[config.mk]
export PLATFORM = asap7
export DESIGN_NAME = fp_add_sub_issue_ctrl
export DESIGN_NICKNAME = d
export VERILOG_FILES = /design/src/rtl/fp_add_sub_issue_ctrl.sv
export SDC_FILE = /design/constraint.sdc
export NUM_CORES = 1
export LEC_CHECK = 0
export ABC_AREA = 1
export BUFFER_PORTS_ARGS = -buffer_cell BUFx4_ASAP7_75t_R
export CORE_ASPECT_RATIO = 0.75
export CORE_UTILIZATION = 35
export CORNER = TC
export DETAILED_ROUTE_END_ITERATION = 8
export PLACE_DENSITY = 0.53
export SYNTH_ARGS = -nofsm -noshare
export SYNTH_HDL_FRONTEND = slang
export SYNTH_SLANG_ARGS = --single-unit
export TNS_END_PERCENT = 5
[constraint.sdc]
# times in ps, capacitances in fF
create_clock -name clk -period 230 [get_ports clk]
set_clock_uncertainty 20 [all_clocks]
set_input_delay 23 -clock clk [delete_from_list [all_inputs] [get_ports clk]]
set_output_delay 23 -clock clk [all_outputs]
set_load 0.5 [all_outputs]
[src/rtl/fp_add_sub_issue_ctrl.sv]
// Issue controller for the 3-stage fadd_sub unit: shadow pipeline, RAW/WAW hazard check, flush and drain.
// Optional FP_ADD_SUB_ISSUE_BYPASS_EN: S2 result is forwarded, so S2 is left out of the RAW check.
module fp_add_sub_issue_ctrl (
  input  logic       clk,
  input  logic       rst,
  input  logic       en,
  input  logic       flush,
  input  logic       drain_req,
  input  logic       issue_valid,
  output logic       issue_ready,
  input  logic [4:0] issue_rs1,
  input  logic [4:0] issue_rs2,
  input  logic       issue_rs1_fp,
  input  logic       issue_rs2_fp,
  input  logic [4:0] issue_rd,
  input  logic       issue_fp_wr,
  output logic       p_start,
  output logic [2:0] clear,
  output logic       hazard,
  output logic [1:0] inflight_cnt,
  output logic       drain_done
);

  typedef enum logic [1:0] {RUN, DRAIN, DONE} state_t;

`ifdef FP_ADD_SUB_ISSUE_BYPASS_EN
  localparam logic [2:0] RAW_MASK = 3'b011;
`else
  localparam logic [2:0] RAW_MASK = 3'b111;
`endif

  state_t     state;
  logic [2:0] s_valid;
  logic [2:0] s_fp_wr;
  logic [4:0] s_rd [3];
  logic       hz_any;

  always_comb begin
    hz_any = 1'b0;
    for (int unsigned k = 0; k < 3; k++) begin
      if (s_valid[k] && s_fp_wr[k]) begin
        if (RAW_MASK[k] && ((issue_rs1_fp && s_rd[k] == issue_rs1) ||
                            (issue_rs2_fp && s_rd[k] == issue_rs2)))
          hz_any = 1'b1;
        if (issue_fp_wr && s_rd[k] == issue_rd)
          hz_any = 1'b1;
      end
    end
  end

  assign hazard       = issue_valid & hz_any;
  // Combinational outputs are forced low while rst is held.
  assign issue_ready  = ~rst & en & ~hazard & ~flush & (state == RUN);
  assign p_start      = issue_valid & issue_ready;
  assign clear        = {3{flush & ~rst}};
  assign inflight_cnt = {1'b0, s_valid[0]} + {1'b0, s_valid[1]} + {1'b0, s_valid[2]};

  always_ff @(posedge clk or posedge rst) begin
    if (rst) begin
      s_valid <= '0;
      s_fp_wr <= '0;
      for (int unsigned k = 0; k < 3; k++) s_rd[k] <= '0;
    end else if (flush) begin
      s_valid <= '0;
    end else if (en) begin
      s_valid <= {s_valid[1:0], p_start};
      s_fp_wr <= {s_fp_wr[1:0], issue_fp_wr};
      s_rd[0] <= issue_rd;
      s_rd[1] <= s_rd[0];
      s_rd[2] <= s_rd[1];
    end
  end

  always_ff @(posedge clk or posedge rst) begin
    if (rst) begin
      state      <= RUN;
      drain_done <= 1'b0;
    end else begin
      drain_done <= 1'b0;
      case (state)
        RUN:   if (drain_req) state <= DRAIN;
        DRAIN: if (inflight_cnt == 2'd0) begin
                 state      <= DONE;
                 drain_done <= 1'b1;
               end
        DONE:  if (!drain_req) state <= RUN;
        default: state <= RUN;
      endcase
    end
  end

endmodule

* Word-level counts from Yosys, hierarchy flattened
Cells that the tools add are included.
Storage, ports and cells: register bits after elaboration 24
Cells by class: add/subtract/negate cells 2, eq/ne operators 14, mux-type cells 17, bitwise logic cells 10, reduce and logical (&&, ||, !) cells 20
Operators with widths (number):
- $eq 5x5->1 | 9
- $logic_and 1x1->1 | 12
- $mux 1 | 11
- $and 1x1->1 | 7
- $mux 2 | 3
- $mux 3 | 2
- $ne 2x2->1 const B | 3
- $pmux 2 s3 | 1
- $logic_not 2->1 | 2
- $logic_or 1x1->1 | 3
- $not 1->1 | 3
- $reduce_and 3->1 | 1
- $add 1x1->2 | 1
- $add 2x1->2 | 1
- $eq 2x1->1 const B | 1
- $eq 2x2->1 const B | 1
- $reduce_and 2->1 | 1
- $reduce_bool 2->1 | 1

* Logic depth before layout (Yosys ltp)
Gate-level depths: netlist of run 1.
depth after elaboration 20, depth in mapped cells 8, mapped depth without buffers 7

* Worst setup path before layout of run 1
Ideal clock, no wire load.
path type flip-flop to output port, start point register s_rd[5] (netlist name), end point output port p_start, arrival time 223.0 ps, required time 187.0 ps, slack -36.0 ps, stages on the path, launching flop included 8, buffers on the path 0, cells stage by stage DFFASRHQNx1 XOR2x2 NAND3x1 NOR2x1 NOR2x1 AOI21x1 NOR3x2 AND3x4
On the way: longest elaborated chain between the ends 15
RTL lines:
- start: declaration | RTL line 35 | logic [4:0] s_rd [3];
- $eq 5x5->1 (on tied branches) | RTL line 42, 43
- $logic_and 1x1->1 (on tied branches) | RTL line 42, 43
- $logic_or 1x1->1 | RTL line 42 | if (RAW_MASK[k] && ((issue_rs1_fp && s_rd[k] == issue_rs1) ||
- $mux 1 | RTL line 42
- $mux 1 * | RTL line 45 | if (issue_fp_wr && s_rd[k] == issue_rd)
- $mux 1 * | RTL line 41 | if (s_valid[k] && s_fp_wr[k]) begin
- $mux 1 | RTL line 42
- $mux 1 | RTL line 45
- $mux 1 * | RTL line 41
- $and 1x1->1 * | RTL line 51 | assign hazard = issue_valid & hz_any;
- $not 1->1 * | RTL line 53 | assign issue_ready = ~rst & en & ~hazard & ~flush & (state == RUN);
- $and 1x1->1 * (3 in series) | RTL line 53
- $and 1x1->1 * | RTL line 54 | assign p_start = issue_valid & issue_ready;
- end: declaration | RTL line 17 | output logic p_start,
Every way passes the cells marked *; elsewhere a longest branch is shown, timed or not.

* Worst setup path after layout of run 1
start point register s_rd[12] (netlist name), end point output port issue_ready
On the way: longest elaborated chain between the ends 17
RTL lines:
- $eq 5x5->1 (on tied branches) | RTL line 42, 43
- $logic_and 1x1->1 (on tied branches) | RTL line 42, 43
- $logic_or 1x1->1 | RTL line 42
- $mux 1 | RTL line 42
- $mux 1 * | RTL line 45
- $mux 1 * | RTL line 41
- $mux 1 | RTL line 42
- $mux 1 | RTL line 45
- $mux 1 * | RTL line 41
- $mux 1 | RTL line 42
- $mux 1 | RTL line 45
- $mux 1 * | RTL line 41
- $and 1x1->1 * | RTL line 51
- $not 1->1 * | RTL line 53
- $and 1x1->1 * (3 in series) | RTL line 53
- end: declaration | RTL line 10 | output logic issue_ready,
Marked as above.

==> results of run 1 <==
==> report_power, final <==
group / total [mW] / switching [mW] / internal [mW]
clock: 0.0677 / 0.0396 / 0.0281
sequential: 0.143 / 0.0201 / 0.123
combinational: 0.237 / 0.0970 / 0.140
==> cell families (layout without fill, tap and decap cells) <==
group / count (synthesis) / in the layout
and+or+nand+nor: 57 / 57
xor gates and xnor gates: 45 / 45
AOI/OAI and AO/OA: 38 / 38
buffers and inverters: 25 / 98
DFF: 24 / 24
adders and majority gates: 1 / 1
other: 1 / 24
==> tightest hold or removal path, stage by stage <==
cell and delay (ps):
BUFx2 13, BUFx4 24, NOR2x1 14, AO22x1 23
==> sequential cells by signal, indices dropped and copies added (netlist names) <==
register and flops:
s_fp_wr 3, s_valid 3, drain_done 1, s_rd 15
state 2
==> layout by cell type (no fill, tap or decap), drive strengths merged, types with 4 or more instances in the layout <==
| cell type | count |
|---|---|
| OAI21 | 10 |
| AND2 | 4 |
| TIEHI | 24 |
| DFFASRHQN | 24 |
| XOR2 | 39 |
| AO21 | 20 |
| BUF | 84 |
| NAND3 | 11 |
| INV | 14 |
| AND3 | 4 |
| NOR2 | 24 |
| XNOR2 | 6 |
| NAND2 | 10 |
==> metrics by stage <==
step | std cells | area [µm²] | TNS [ps]
finish | 343 | 38.0 | -556
global route | 343 | 38.0 | -629
CTS | 340 | 37.8 | -552
detailed placement | 319 | 36.0 | -272
global placement | 319 | 36.0 | -283
floorplan | 214 | 29.7 | -116
==> worst max-delay path by stage <==
| stage | start | endpoint | slack, ps | cells after the start |
|---|---|---|---|---|
| after global placement | s_rd[6]$_DFFE_PP0P_ | p_start | -71 | 8 |
| after global routing | s_rd[11]$_DFFE_PP0P_ | issue_ready | -135 | 9 |
| after CTS | s_rd[12]$_DFFE_PP0P_ | p_start | -132 | 9 |
| after floorplan | s_rd[5]$_DFFE_PP0P_ | p_start | -36 | 7 |
| after detailed placement | s_rd[6]$_DFFE_PP0P_ | p_start | -70 | 8 |
| final | s_rd[12]$_DFFE_PP0P_ | issue_ready | -124 | 9 |
==> routing by layer <==
layer / part of all wire, % / up-vias / GRT usage (%)
M5: 4.4 / 0 / 1.73
M7: 0 / - / 0
M4: 6.3 / 23 / 2.06
M3: 43 / 76 / 10.1
M1: - / 766 / -
M6: 0 / 0 / 0
M2: 46 / 1033 / 15.5
==> what timing repair did <==
action / 4_1_cts / 5_1_grt
resized for setup: 8 / 0
endpoints found under the setup margin: 8 / 8
setup buffers: 2 / 3
hold buffers: 15 / 0
hold endpoints to repair: 35 / 0
pin swaps: 14 / 11
==> cell type report <==
type | count | area, µm² | area share, %
tie | 24 | 1.05 | 2.76
tap | 56 | 1.63 | 4.29
inverter | 14 | 0.656 | 1.73
multi-input combinational | 141 | 17.7 | 46.6
clock buffer | 4 | 0.394 | 1.04
timing repair buffer | 80 | 7.46 | 19.6
sequential | 24 | 9.10 | 23.9
==> results list, run 1 <==
- Violated checks: negative setup slack
* List of most frequent post-synthesis cells: 37 x XOR2x2, 24 x DFFASRHQNx1, 24 x NOR2x1
- STA puts the critical path data required time at 187 ps.
- Port buffering added 32 buffers.
* Proportion of synthesized chip area in sequential cells: 31.8%
* Design Power: 448 µW
- Summing the areas of all compound-gate instances in the mapped netlist gives 13.8% of the synthesized area.
- Routed WL per cell: 1.66 µm
* Nets@finish: 313
- Last weighted congestion value of the routability-driven placer: 0.548
- Of the total synthesized cell area, the portion taken by full adders, half adders and majority gates is 0.712%.
* Worst reg-to-reg path cell count: 9
- For this run the aggregate overflow at the end of global routing stands at 0.
- Final antenna-violating net count: 0
- The signal on the critical path passes through BUFx3 > XOR2x2 > NAND2x2 > NOR3x1 > NOR2x1 > AOI21x1 > NOR3x2 > OA21x2 > BUFx6f.
- Area share of the largest cell type after synthesis: 31.8%
- The detailed router finished its first iteration with 47 violations.
* Run status: finished, violations left
- Layout filler cell count: 430
- For this design the static power due to leakage is 28.1 nW.
- Worst Hold Margin: 2.68 ps
- RR Startpoint: s_rd[6]$_DFFE_PP0P_
- Critical register-to-register path endpoint: s_valid[0]$_DFFE_PP0P_
- The routed design has 568 µm of wire.
- For this run, the top clock speed supported by timing is 2820 MHz.
* Largest net degree at the start of global routing: 25
- Crit. End Element: primary output
* Min-Delay Startpoint: flush
* First-pass detailed-route iteration total: 3
- Post-detailed-placement half-perimeter wirelength: 465 µm
- From bottom edge to top edge, the die measures 9.84 µm.
- The largest total area in the synthesized netlist belongs to DFFASRHQNx1.
* Clock tree from TritonCTS: done
* Crit-path max cell delay: 64 ps
- Main combinational cell family by area after synthesis: XOR/XNOR gates
- The synthesized design contains 24 register bits.
* Maximum root-to-sink buffer count: 2
- Post-Syn Instances: 191
- The initialized floorplan defines 28 standard-cell rows.
* Critical setup path kind: flop to primary output
- Routed vias: 1898
- Summing every instance area after synthesis gives 28.7 µm².
- Number of global-route vias before repair: 1810
- Type of the most critical hold path: input port to flop
* Worst-Margin Slew: 109 ps
* Distinct cell type count after synthesis: 25
- Number of top-level pins: 33
- Primary FF master, synth: DFFASRHQNx1
- Area of the die: 122 µm²
* Number of max-slew violations in the final report: 0
* Area share of and/or/nand/nor cells after synthesis: 22.0%
* RSZ-0062 raised after global routing: true
- Final Setup Violations: 8
- Clock tree synthesis selected as its root buffer the cell BUFx2.
* Fraction of registers with async set or reset after synthesis: 100%
* Post-synthesis to final-layout area growth: 32.7%
- The slowest stage of the critical path is the DFFASRHQNx1 cell.
* Largest cells by area after synthesis: DFFASRHQNx1 32%, XOR2x2 21%, NOR2x1 7.3%
- Number of endpoints with negative hold slack in the final report: 0
- CTS saw 24 sinks.
* Worst-case vdd ir drop: 3.25 mV
- Total of max-cap violations: 0
- Max-slew headroom: 65.9%
- Along the worst path, the maximum fanout reaches 5.
- The worst hold path passes through 4 cells.
- WP data arrival: 311 ps
- Initial cell density of the core: 36.6%
- M4 wirelength from detailed routing: 36 µm
- Xor/xnor share of the synthesized area: 25.3%
- CORE AREA: 78.4 µm²
- In this run the number of H-tree levels came out at 1.
- For this run, design rule violations remaining after detail routing come to 0.
* Clock Pin Slew Worst Setup and Hold Paths: 44 ps
- Wire length of the first global-routing pass: 912 µm
* Total length of routed M3 wires: 242 µm
- For the worst-skew pair, the clock arrives at the later sink with an insertion delay of 51 ps.
- Startpoint class of the critical path: flop
* Slack of the worst reg-to-reg path: -74 ps
* Worst-case hold path end point: s_valid[2]$_DFFE_PP0P_
- Setup slack on the critical path of the routed design comes to -124 ps.
- Global routing used 5.95% of the available tracks across all layers.
- Power density cells: 11800 mW/mm²
- For this run, the number of Yosys warnings is 1.
- The post-route netlist has 49.1% of its cells at a drive strength greater than 1.
- The routed design could run at a clock period as short as 354 ps.
* Die Width: 12.4 µm
- Counting the buffers created by CTS gives 3.
- Finished Core Util: 48.5%
- In the final routing, the length of wire on M2 measures 264 µm.
* Per-instance average area after synthesis: 0.150 µm²
- Dividing the detail-routed via count by the number of cells gives 5.53.
- Total buffers and inverters traversed by the critical path: 2
* Delay-heaviest family, CP: flip-flops
- 0 antenna diodes ended up in the layout.
- Dominant cell by count in the synthesized netlist: XOR2x2
* Fraction of the cycle the final worst path needs: 154%
- Before CTS, the worst setup slack after placement is -70.2 ps.
Power figures use the tool's default switching activity.
==> inputs of run 2 (changes only) <==
- PLACE_DENSITY: 0.53 -> unset
- PLACE_DENSITY_LB_ADDON: unset -> 0.15
==> results list, run 2 (synthesized netlist as in run 1, its figures left out) <==
* Run status: finished, violations left (unchanged)
* Violated checks: negative setup slack (unchanged)
- The maximum number of pins on one net before global-route repair came to 25 (unchanged).
* Area of placed instances: 36.0 µm² (about the same)
* Comb pwr share: 51.6% (was 52.9%)
- Initial cell density of the core: 36.6% (unchanged)
- Routed length on M2: 267 µm (was 264 µm)
* Number of standard-cell rows in the floorplan: 28 (unchanged)
- Post-detailed-placement half-perimeter wirelength: 457 µm (was 465 µm)
* Pre-CTS worst setup slack: -68.4 ps (was -70.2 ps)
- Share of power burned in registers: 33.1% (was 32.0%)
- Smallest setup slack after layout: -123 ps (was -124 ps)
- Top fanout value on the critical path: 4 (was 5)
- N_diodes: 0 (unchanged)
- The endpoint type of the worst setup path was a primary output (unchanged).
- The detail-routed via count per cell is 5.75 (was 5.53).
- The total congestion overflow is 0 (unchanged).
- The max-slew violation count is 0 (unchanged).
- The clock-pin slew on the worst setup and hold paths is 44 ps (about the same).
- Fraction of the cycle the final worst path needs: 153% (was 154%)
- The flip-flop count of the largest register, all copies and words added came to 15 (unchanged).
* Relative contribution of the clock network to total power: 15.3% (was 15.1%)
- The critical path data arrival time is 310 ps (was 311 ps).
- CORE AREA: 78.4 µm² (unchanged)
- Number of global-route vias before repair: 1861 (was 1810)
* Clock tree sinks: 24 (unchanged)
- Min-Delay Startpoint: flush (unchanged)
- Final instance area: 38.0 µm² (about the same)
* Peak Freq: 2830 MHz (was 2820 MHz)
- The start-to-end type of the worst setup path is flop to primary output (unchanged).
- Start point of the critical path: s_rd[4]$_DFFE_PP0P_ (was s_rd[12]$_DFFE_PP0P_)
- Startpoint class of the critical path: flop (unchanged)
- The required time reported for the critical path endpoint was 187 ps (about the same).
- Placed cell count: 321 (was 319)
* Finished Core Util: 48.5% (about the same)
- The routed wire length per instance was 1.62 µm (was 1.66 µm).
- Setup TNS after final layout: -513 ps (was -556 ps)
* Commonest non-fill, non-tap cell in the layout: XOR2x2 (unchanged)
* Final antenna-violating net count: 0 (unchanged)
- Routed vias: 1977 (was 1898)
* Clock insertion delay at the later pin of the skew report: 51 ps (about the same)
- The M3 wire length is 233 µm (was 242 µm).
- First-pass detailed-route iteration total: 2 (was 3)
- The net switching power is 156 µW (was 157 µW).
- Slack of the worst reg-to-reg path: -55 ps (was -74 ps)
- The count of input and output buffers was 32 (unchanged).
- The sink of the worst hold path is s_valid[1]$_DFFE_PP0P_ (was s_valid[2]$_DFFE_PP0P_).
- The number of H-tree levels was 1 (unchanged).
- Total of max-cap violations: 0 (unchanged)
- The net switching share of the total power is 35.1% (was 35.0%).
* Registers with the most flip-flops: s_rd: 15 flops, s_fp_wr: 3 flops, s_valid: 3 flops (unchanged)
- The number of ports placed on the die boundary came to 33 (unchanged).
- Critical register-to-register path endpoint: s_valid[0]$_DFFE_PP0P_ (unchanged)
- Vertical die dimension: 9.84 µm (unchanged)
* Worst-Margin Slew: 106 ps (was 109 ps)
- The x dimension of the die is 12.4 µm (unchanged).
* Cell depth of the worst hold path: 4 (unchanged)
- The ratio of total power to cell area is 11700 mW/mm² (was 11800 mW/mm²).
- Number of endpoints with negative hold slack in the final report: 0 (unchanged)
* Worst reg-to-reg path cell count: 8 (was 9)
* Post-synthesis to final-layout area growth: 32.6% (was 32.7%)
- Post-layout min period: 353 ps (was 354 ps)
- The number of buffers created by CTS was 3 (unchanged).
- Most frequent cells in the layout: 37 x XOR2x2, 31 x BUFx3, 27 x BUFx4 (was 37 x XOR2x2, 31 x BUFx3, 29 x BUFx4).
- The design internal power was 289 µW (was 291 µW).
- M4 wirelength from detailed routing: 32 µm (was 36 µm)
* Maximum root-to-sink buffer count: 2 (unchanged)
- Non-filler cells, final: 344 (was 343)
* RSZ-0062 raised after global routing: true (unchanged)
- The iteration-0 DRC count of the detailed router came to 19 (was 47).
- Nets@finish: 314 (was 313)
* Max-slew headroom: 66.8% (was 65.9%)
- Type of the most critical hold path: input port to flop (unchanged)
- The detailed-route wire length came to 558 µm (was 568 µm).
- The startpoint of the lowest-slack register-to-register path was s_rd[4]$_DFFE_PP0P_ (was s_rd[6]$_DFFE_PP0P_).
- Overall Global Routing Usage: 5.88% (was 5.95%)
* Last weighted congestion value of the routability-driven placer: 0.565 (was 0.548)
- Wire length of the first global-routing pass: 893 µm (was 912 µm)
- The worst IR drop on VDD came to 3.22 mV (was 3.25 mV).
- The layout cell share with drive strength beyond 1 was 49.7% (was 49.1%).
- Leakage power: 28.2 nW (was 28.1 nW)
* Design Power: 446 µW (was 448 µW)
* Area of the die: 122 µm² (unchanged)
- Worst Hold Margin: 2.91 ps (was 2.68 ps)
* Top reg by flops: s_rd (unchanged)
- DRC violations left: 0 (unchanged)
- The final setup violation count was 8 (unchanged).
- The CTS tree is done (unchanged).
- The cell chosen for the clock root was BUFx2 (unchanged).
run 2: changes by cell type in the layout (fill, tap and decap cells not counted):
cell / previous run / this run
BUFx2: 18 / 21
BUFx4: 29 / 27
BUFx6f: 4 / 2
INVx1: 11 / 10
BUFx4f: 1 / 3
INVx2: 3 / 4
run 2: how the worst max path moves through the flow:
| stage | slack, ps | to |
|---|---|---|
| 6_report | -123 | issue_ready |
| 5_1_grt | -135 | p_start |
| 4_1_cts | -133 | p_start |
| 3_5_place_dp | -68 | p_start |
| 3_3_place_gp | -67 | p_start |
| 2_1_floorplan | -36 | p_start |
run 2: final cells by class:
class                      instances  area, µm²
timing repair buffer              81       7.42
fill                             425       40.4
inverter                          14      0.671
clock buffer                       4      0.394
tap                               56       1.63
multi-input combinational        141       17.7
sequential                        24       9.10
tie                               24       1.05
run 2: power by group through the flow:
stage	Combinational [mW]	Clock [mW]	Sequential, mW
6_report	0.230	0.0681	0.147
4_1_cts	0.231	0.0708	0.148
3_3_place_gp	0.221	0	0.151
5_1_grt	0.240	0.0727	0.150
2_1_floorplan	0.169	0	0.147
3_5_place_dp	0.221	0	0.152
run 2: layer usage:
layer	up-vias	share of wire, %	track usage, %
M7	-	0	0
M6	0	0	0
M5	0	4.3	1.80
M4	25	5.7	1.92
M3	83	42	9.86
M2	1100	48	15.4
M1	769	-	-
run 2: repair_timing:
action	CTS	global route
gates resized for setup	7	4
gates cloned	0	0
setup endpoints to repair	8	9
hold buffers	18	0
endpoints found under the hold margin	42	0
setup buffers	1	0
pin swaps	13	8
run 2: worst max-delay path, cell delays in order, from the launching register on:
cell and delay [ps]:
DFFASRHQNx1 85, XOR2x2 43, NAND2x1 12, NOR3x1 16, NOR2x1 14, AOI21x1 20, NOR3x2 22, OA21x2 29
BUFx6f 16
==> inputs of run 3 (changes only) <==
--- a/config.mk
+++ b/config.mk
@@ -9,8 +9,8 @@
 export BUFFER_PORTS_ARGS = -buffer_cell BUFx4_ASAP7_75t_R
 export CORE_ASPECT_RATIO = 0.75
-export CORE_UTILIZATION = 35
+export CORE_UTILIZATION = 52
 export CORNER = TC
 export DETAILED_ROUTE_END_ITERATION = 8
-export PLACE_DENSITY_LB_ADDON = 0.15
+export PLACE_DENSITY = 0.75
 export SYNTH_ARGS = -nofsm -noshare
 export SYNTH_HDL_FRONTEND = slang
--- a/constraint.sdc
+++ b/constraint.sdc
@@ -4,3 +4,3 @@
 set_input_delay 23 -clock clk [delete_from_list [all_inputs] [get_ports clk]]
 set_output_delay 23 -clock clk [all_outputs]
-set_load 0.5 [all_outputs]
+set_load 10 [all_outputs]
==> results list, run 3 (synthesized netlist as in run 1, its figures left out) <==
* Worst Hold Margin: 1.82 ps (was 2.91 ps)
* Smallest setup slack after layout: -135 ps (was -123 ps)
* Slack of the worst reg-to-reg path: -57 ps (was -55 ps)
- The count of input and output buffers came to 32 (unchanged).
- The via count of the first global-routing pass is 1879 (was 1861).
* Last weighted congestion value of the routability-driven placer: 0.528 (was 0.565)
* Routed WL per cell: 1.62 µm (about the same)
* Design Power: 447 µW (was 446 µW)
- Critical setup path kind: flop to primary output (unchanged)
- Most frequent cells in the layout: 37 x XOR2x2, 27 x BUFx4, 24 x DFFASRHQNx1, 24 x TIEHIx1 (was 37 x XOR2x2, 31 x BUFx3, 27 x BUFx4).
- The final setup violation count is 7 (was 8).
* Depth of the CTS H-tree: 1 (unchanged)
- The slew at the pin with the worst max-slew slack came to 105 ps (was 106 ps).
- Max-slew headroom: 67.2% (was 66.8%)
- Top fanout value on the critical path: 5 (was 4)
- Sum of routed wire length over all layers: 531 µm (was 558 µm)
- Clock tree sinks: 24 (unchanged)
- Worst-case vdd ir drop: 5.66 mV (was 3.22 mV)
- The first-pass GRT wire length is 876 µm (was 893 µm).
* Area of placed instances: 34.9 µm² (was 36.0 µm²)
* N_diodes: 0 (unchanged)
* Post-layout min period: 365 ps (was 353 ps)
- RSZ-0062 raised after global routing: true (unchanged).
- Cells traversed along the worst timing path: XOR2x2 > NAND2x1 > NOR3x1 > NOR2x1 > AOI21x1 > NOR3x2 > OA21x2 > BUFx6f (unchanged)
* Non-filler cells, final: 327 (was 344)
* Sequential cell area: 9.10 µm² (unchanged)
- The flip-flop count of the largest register, all copies and words added was 15 (unchanged).
- The die area was 89.1 µm² (was 122 µm²).
- The static leakage came to 27.9 nW (was 28.2 nW).
* Vertical die dimension: 8.43 µm (was 9.84 µm)
- Routed length on M2: 225 µm (was 267 µm)
- Placed cell count: 299 (was 321)
* Routed vias: 1913 (was 1977)
* Slowest stage cell on the critical path: DFFASRHQNx1 (unchanged)
- Residual overflow from global routing: 0 (unchanged)
* Per-cell via count in the routed design: 5.85 (was 5.75)
- The number of buffers created by CTS came to 3 (unchanged).
- Fraction of the cycle the final worst path needs: 159% (was 153%)
* Nets@finish: 307 (was 314)
- Total length of routed M3 wires: 233 µm (unchanged)
- Violated checks: negative setup slack (unchanged).
* Crit-path max cell delay: 88 ps (was 85 ps)
* Iteration-0 DRC count of the detailed router: 9 (was 19)
- The CTS tree was done (unchanged).
- The register bank with the most flops was s_rd (unchanged).
- The utilization after layout was 70.6% (was 48.5%).
* Final instance area: 37.4 µm² (was 38.0 µm²)
- CTS Root Buffer Type: BUFx2 (unchanged)
* Clock Pin Slew Worst Setup and Hold Paths: 46 ps (was 44 ps)
* Layout filler cell count: 291 (was 425)
* Number of endpoints with negative hold slack in the final report: 0 (unchanged)
* Total of max-cap violations: 0 (unchanged)
- Total area of multi-input combinational cells: 17.8 µm² (was 17.7 µm²)
- Power density cells: 12000 mW/mm² (was 11700 mW/mm²)
- The worst-skew pair later-pin latency came to 52 ps (was 51 ps).
* WP data arrival: 322 ps (was 310 ps)
- The timing-limited maximum frequency is 2740 MHz (was 2830 MHz).
- The number of buffers and inverters on the critical path is 1 (unchanged).
- Registers with the most flip-flops: s_rd: 15 flops, s_fp_wr: 3 flops, s_valid: 3 flops (unchanged)
- The DRC violation count after routing is 0 (unchanged).
- M4 wirelength from detailed routing: 53 µm (was 32 µm)
- Type of the most critical hold path: input port to async pin (was input port to flop)
- The count of nets left with antenna violations after detail routing came to 0 (unchanged).
- The synthesis-to-layout area growth came to 30.5% (was 32.6%).
- Run status: finished, violations left (unchanged)
- The clock tree buffer depth is 2 (unchanged).
- The placement row count was 23 (was 28).
- The aggregate global-route resource usage is 7.94% (was 5.88%).
- CORE AREA: 53.0 µm² (was 78.4 µm²)
* Required time at the worst-slack endpoint: 187 ps (about the same)
* Die Width: 10.6 µm (was 12.4 µm)
- Commonest non-fill, non-tap cell in the layout: XOR2x2 (unchanged)
- Fraction of final layout cells with drive strength greater than 1: 48.4% (was 49.7%)
- Number of max-slew violations in the final report: 0 (unchanged)
- Number of top-level pins: 33 (unchanged)
- Startpoint class of the critical path: flop (unchanged)
- First-pass detailed-route iteration total: 2 (unchanged)
* Crit. End Element: primary output (unchanged)
* Initial cell density of the core: 54.1% (was 36.6%)
- Post-detailed-placement half-perimeter wirelength: 430 µm (was 457 µm)
* Delay-heaviest family, CP: flip-flops (unchanged)
- Largest net degree at the start of global routing: 25 (unchanged)
## run 3: cell types whose count changed in the layout (fill, tap and decap cells not counted), sizes merged
| cell | previous run | this run |
|---|---|---|
| BUF | 85 | 77 |
| INV | 14 | 15 |
## run 3: report_power, final
| group | switching (mW) | internal (mW) | total, mW |
|---|---|---|---|
| logic | 0.108 | 0.136 | 0.243 |
| registers | 0.0233 | 0.123 | 0.147 |
| clock network | 0.0416 | 0.0155 | 0.0571 |
| total | 0.173 | 0.274 | 0.447 |
## run 3: what timing repair did
action	CTS	global route
hold buffers	20	0
pin swaps	3	5
endpoints found under the hold margin	38	0
gates cloned	0	0
gates resized for setup	14	0
setup buffers	2	2
setup endpoints to repair	8	8
## run 3: layout make-up
| class | instances | area share, % |
|---|---|---|
| multi-input combinational | 141 | 47.6 |
| sequential | 24 | 24.3 |
| timing repair buffer | 74 | 19.1 |
| tap | 46 | 3.59 |
| tie | 24 | 2.81 |
| inverter | 14 | 1.76 |
| clock buffer | 3 | 0.585 |
| clock inverter | 1 | 0.195 |
## run 3: worst paths after layout
kind / from / end / depth (start not counted)
worst min register to register: s_fp_wr[1]$_DFFE_PP0P_ / s_fp_wr[1]$_DFFE_PP0P_ / 2
worst max-delay path: s_rd[13]$_DFFE_PP0P_ / issue_ready / 8
max in group asynchronous: rst / s_rd[11]$_DFFE_PP0P_ / 4
worst max register to register: s_rd[0]$_DFFE_PP0P_ / s_valid[0]$_DFFE_PP0P_ / 8
worst min-delay path: rst / state[1]$_DFFE_PP0P_ / 4
min in group clk: issue_valid / s_valid[0]$_DFFE_PP0P_ / 4
## run 3: per-layer routing
metal	up-vias	GRT usage (%)	share of wire [%]
M1	756	-	-
M2	1037	19.6	42
M3	100	14.6	44
M4	20	2.74	10
M5	0	1.93	3.6
M6	0	0	0
M7	-	0	0
## run 3: worst min-delay path, delay by kind of cell
family / cells / cell delay, ps
buffers and inverters: 4 / 92
## run 3: stage by stage
step,setup TNS [ps],setup slack [ps]
detailed placement,-311,-89.4
finish,-544,-135
CTS,-553,-140
floorplan,-225,-56.2
global placement,-302,-88.0
global route,-638,-147
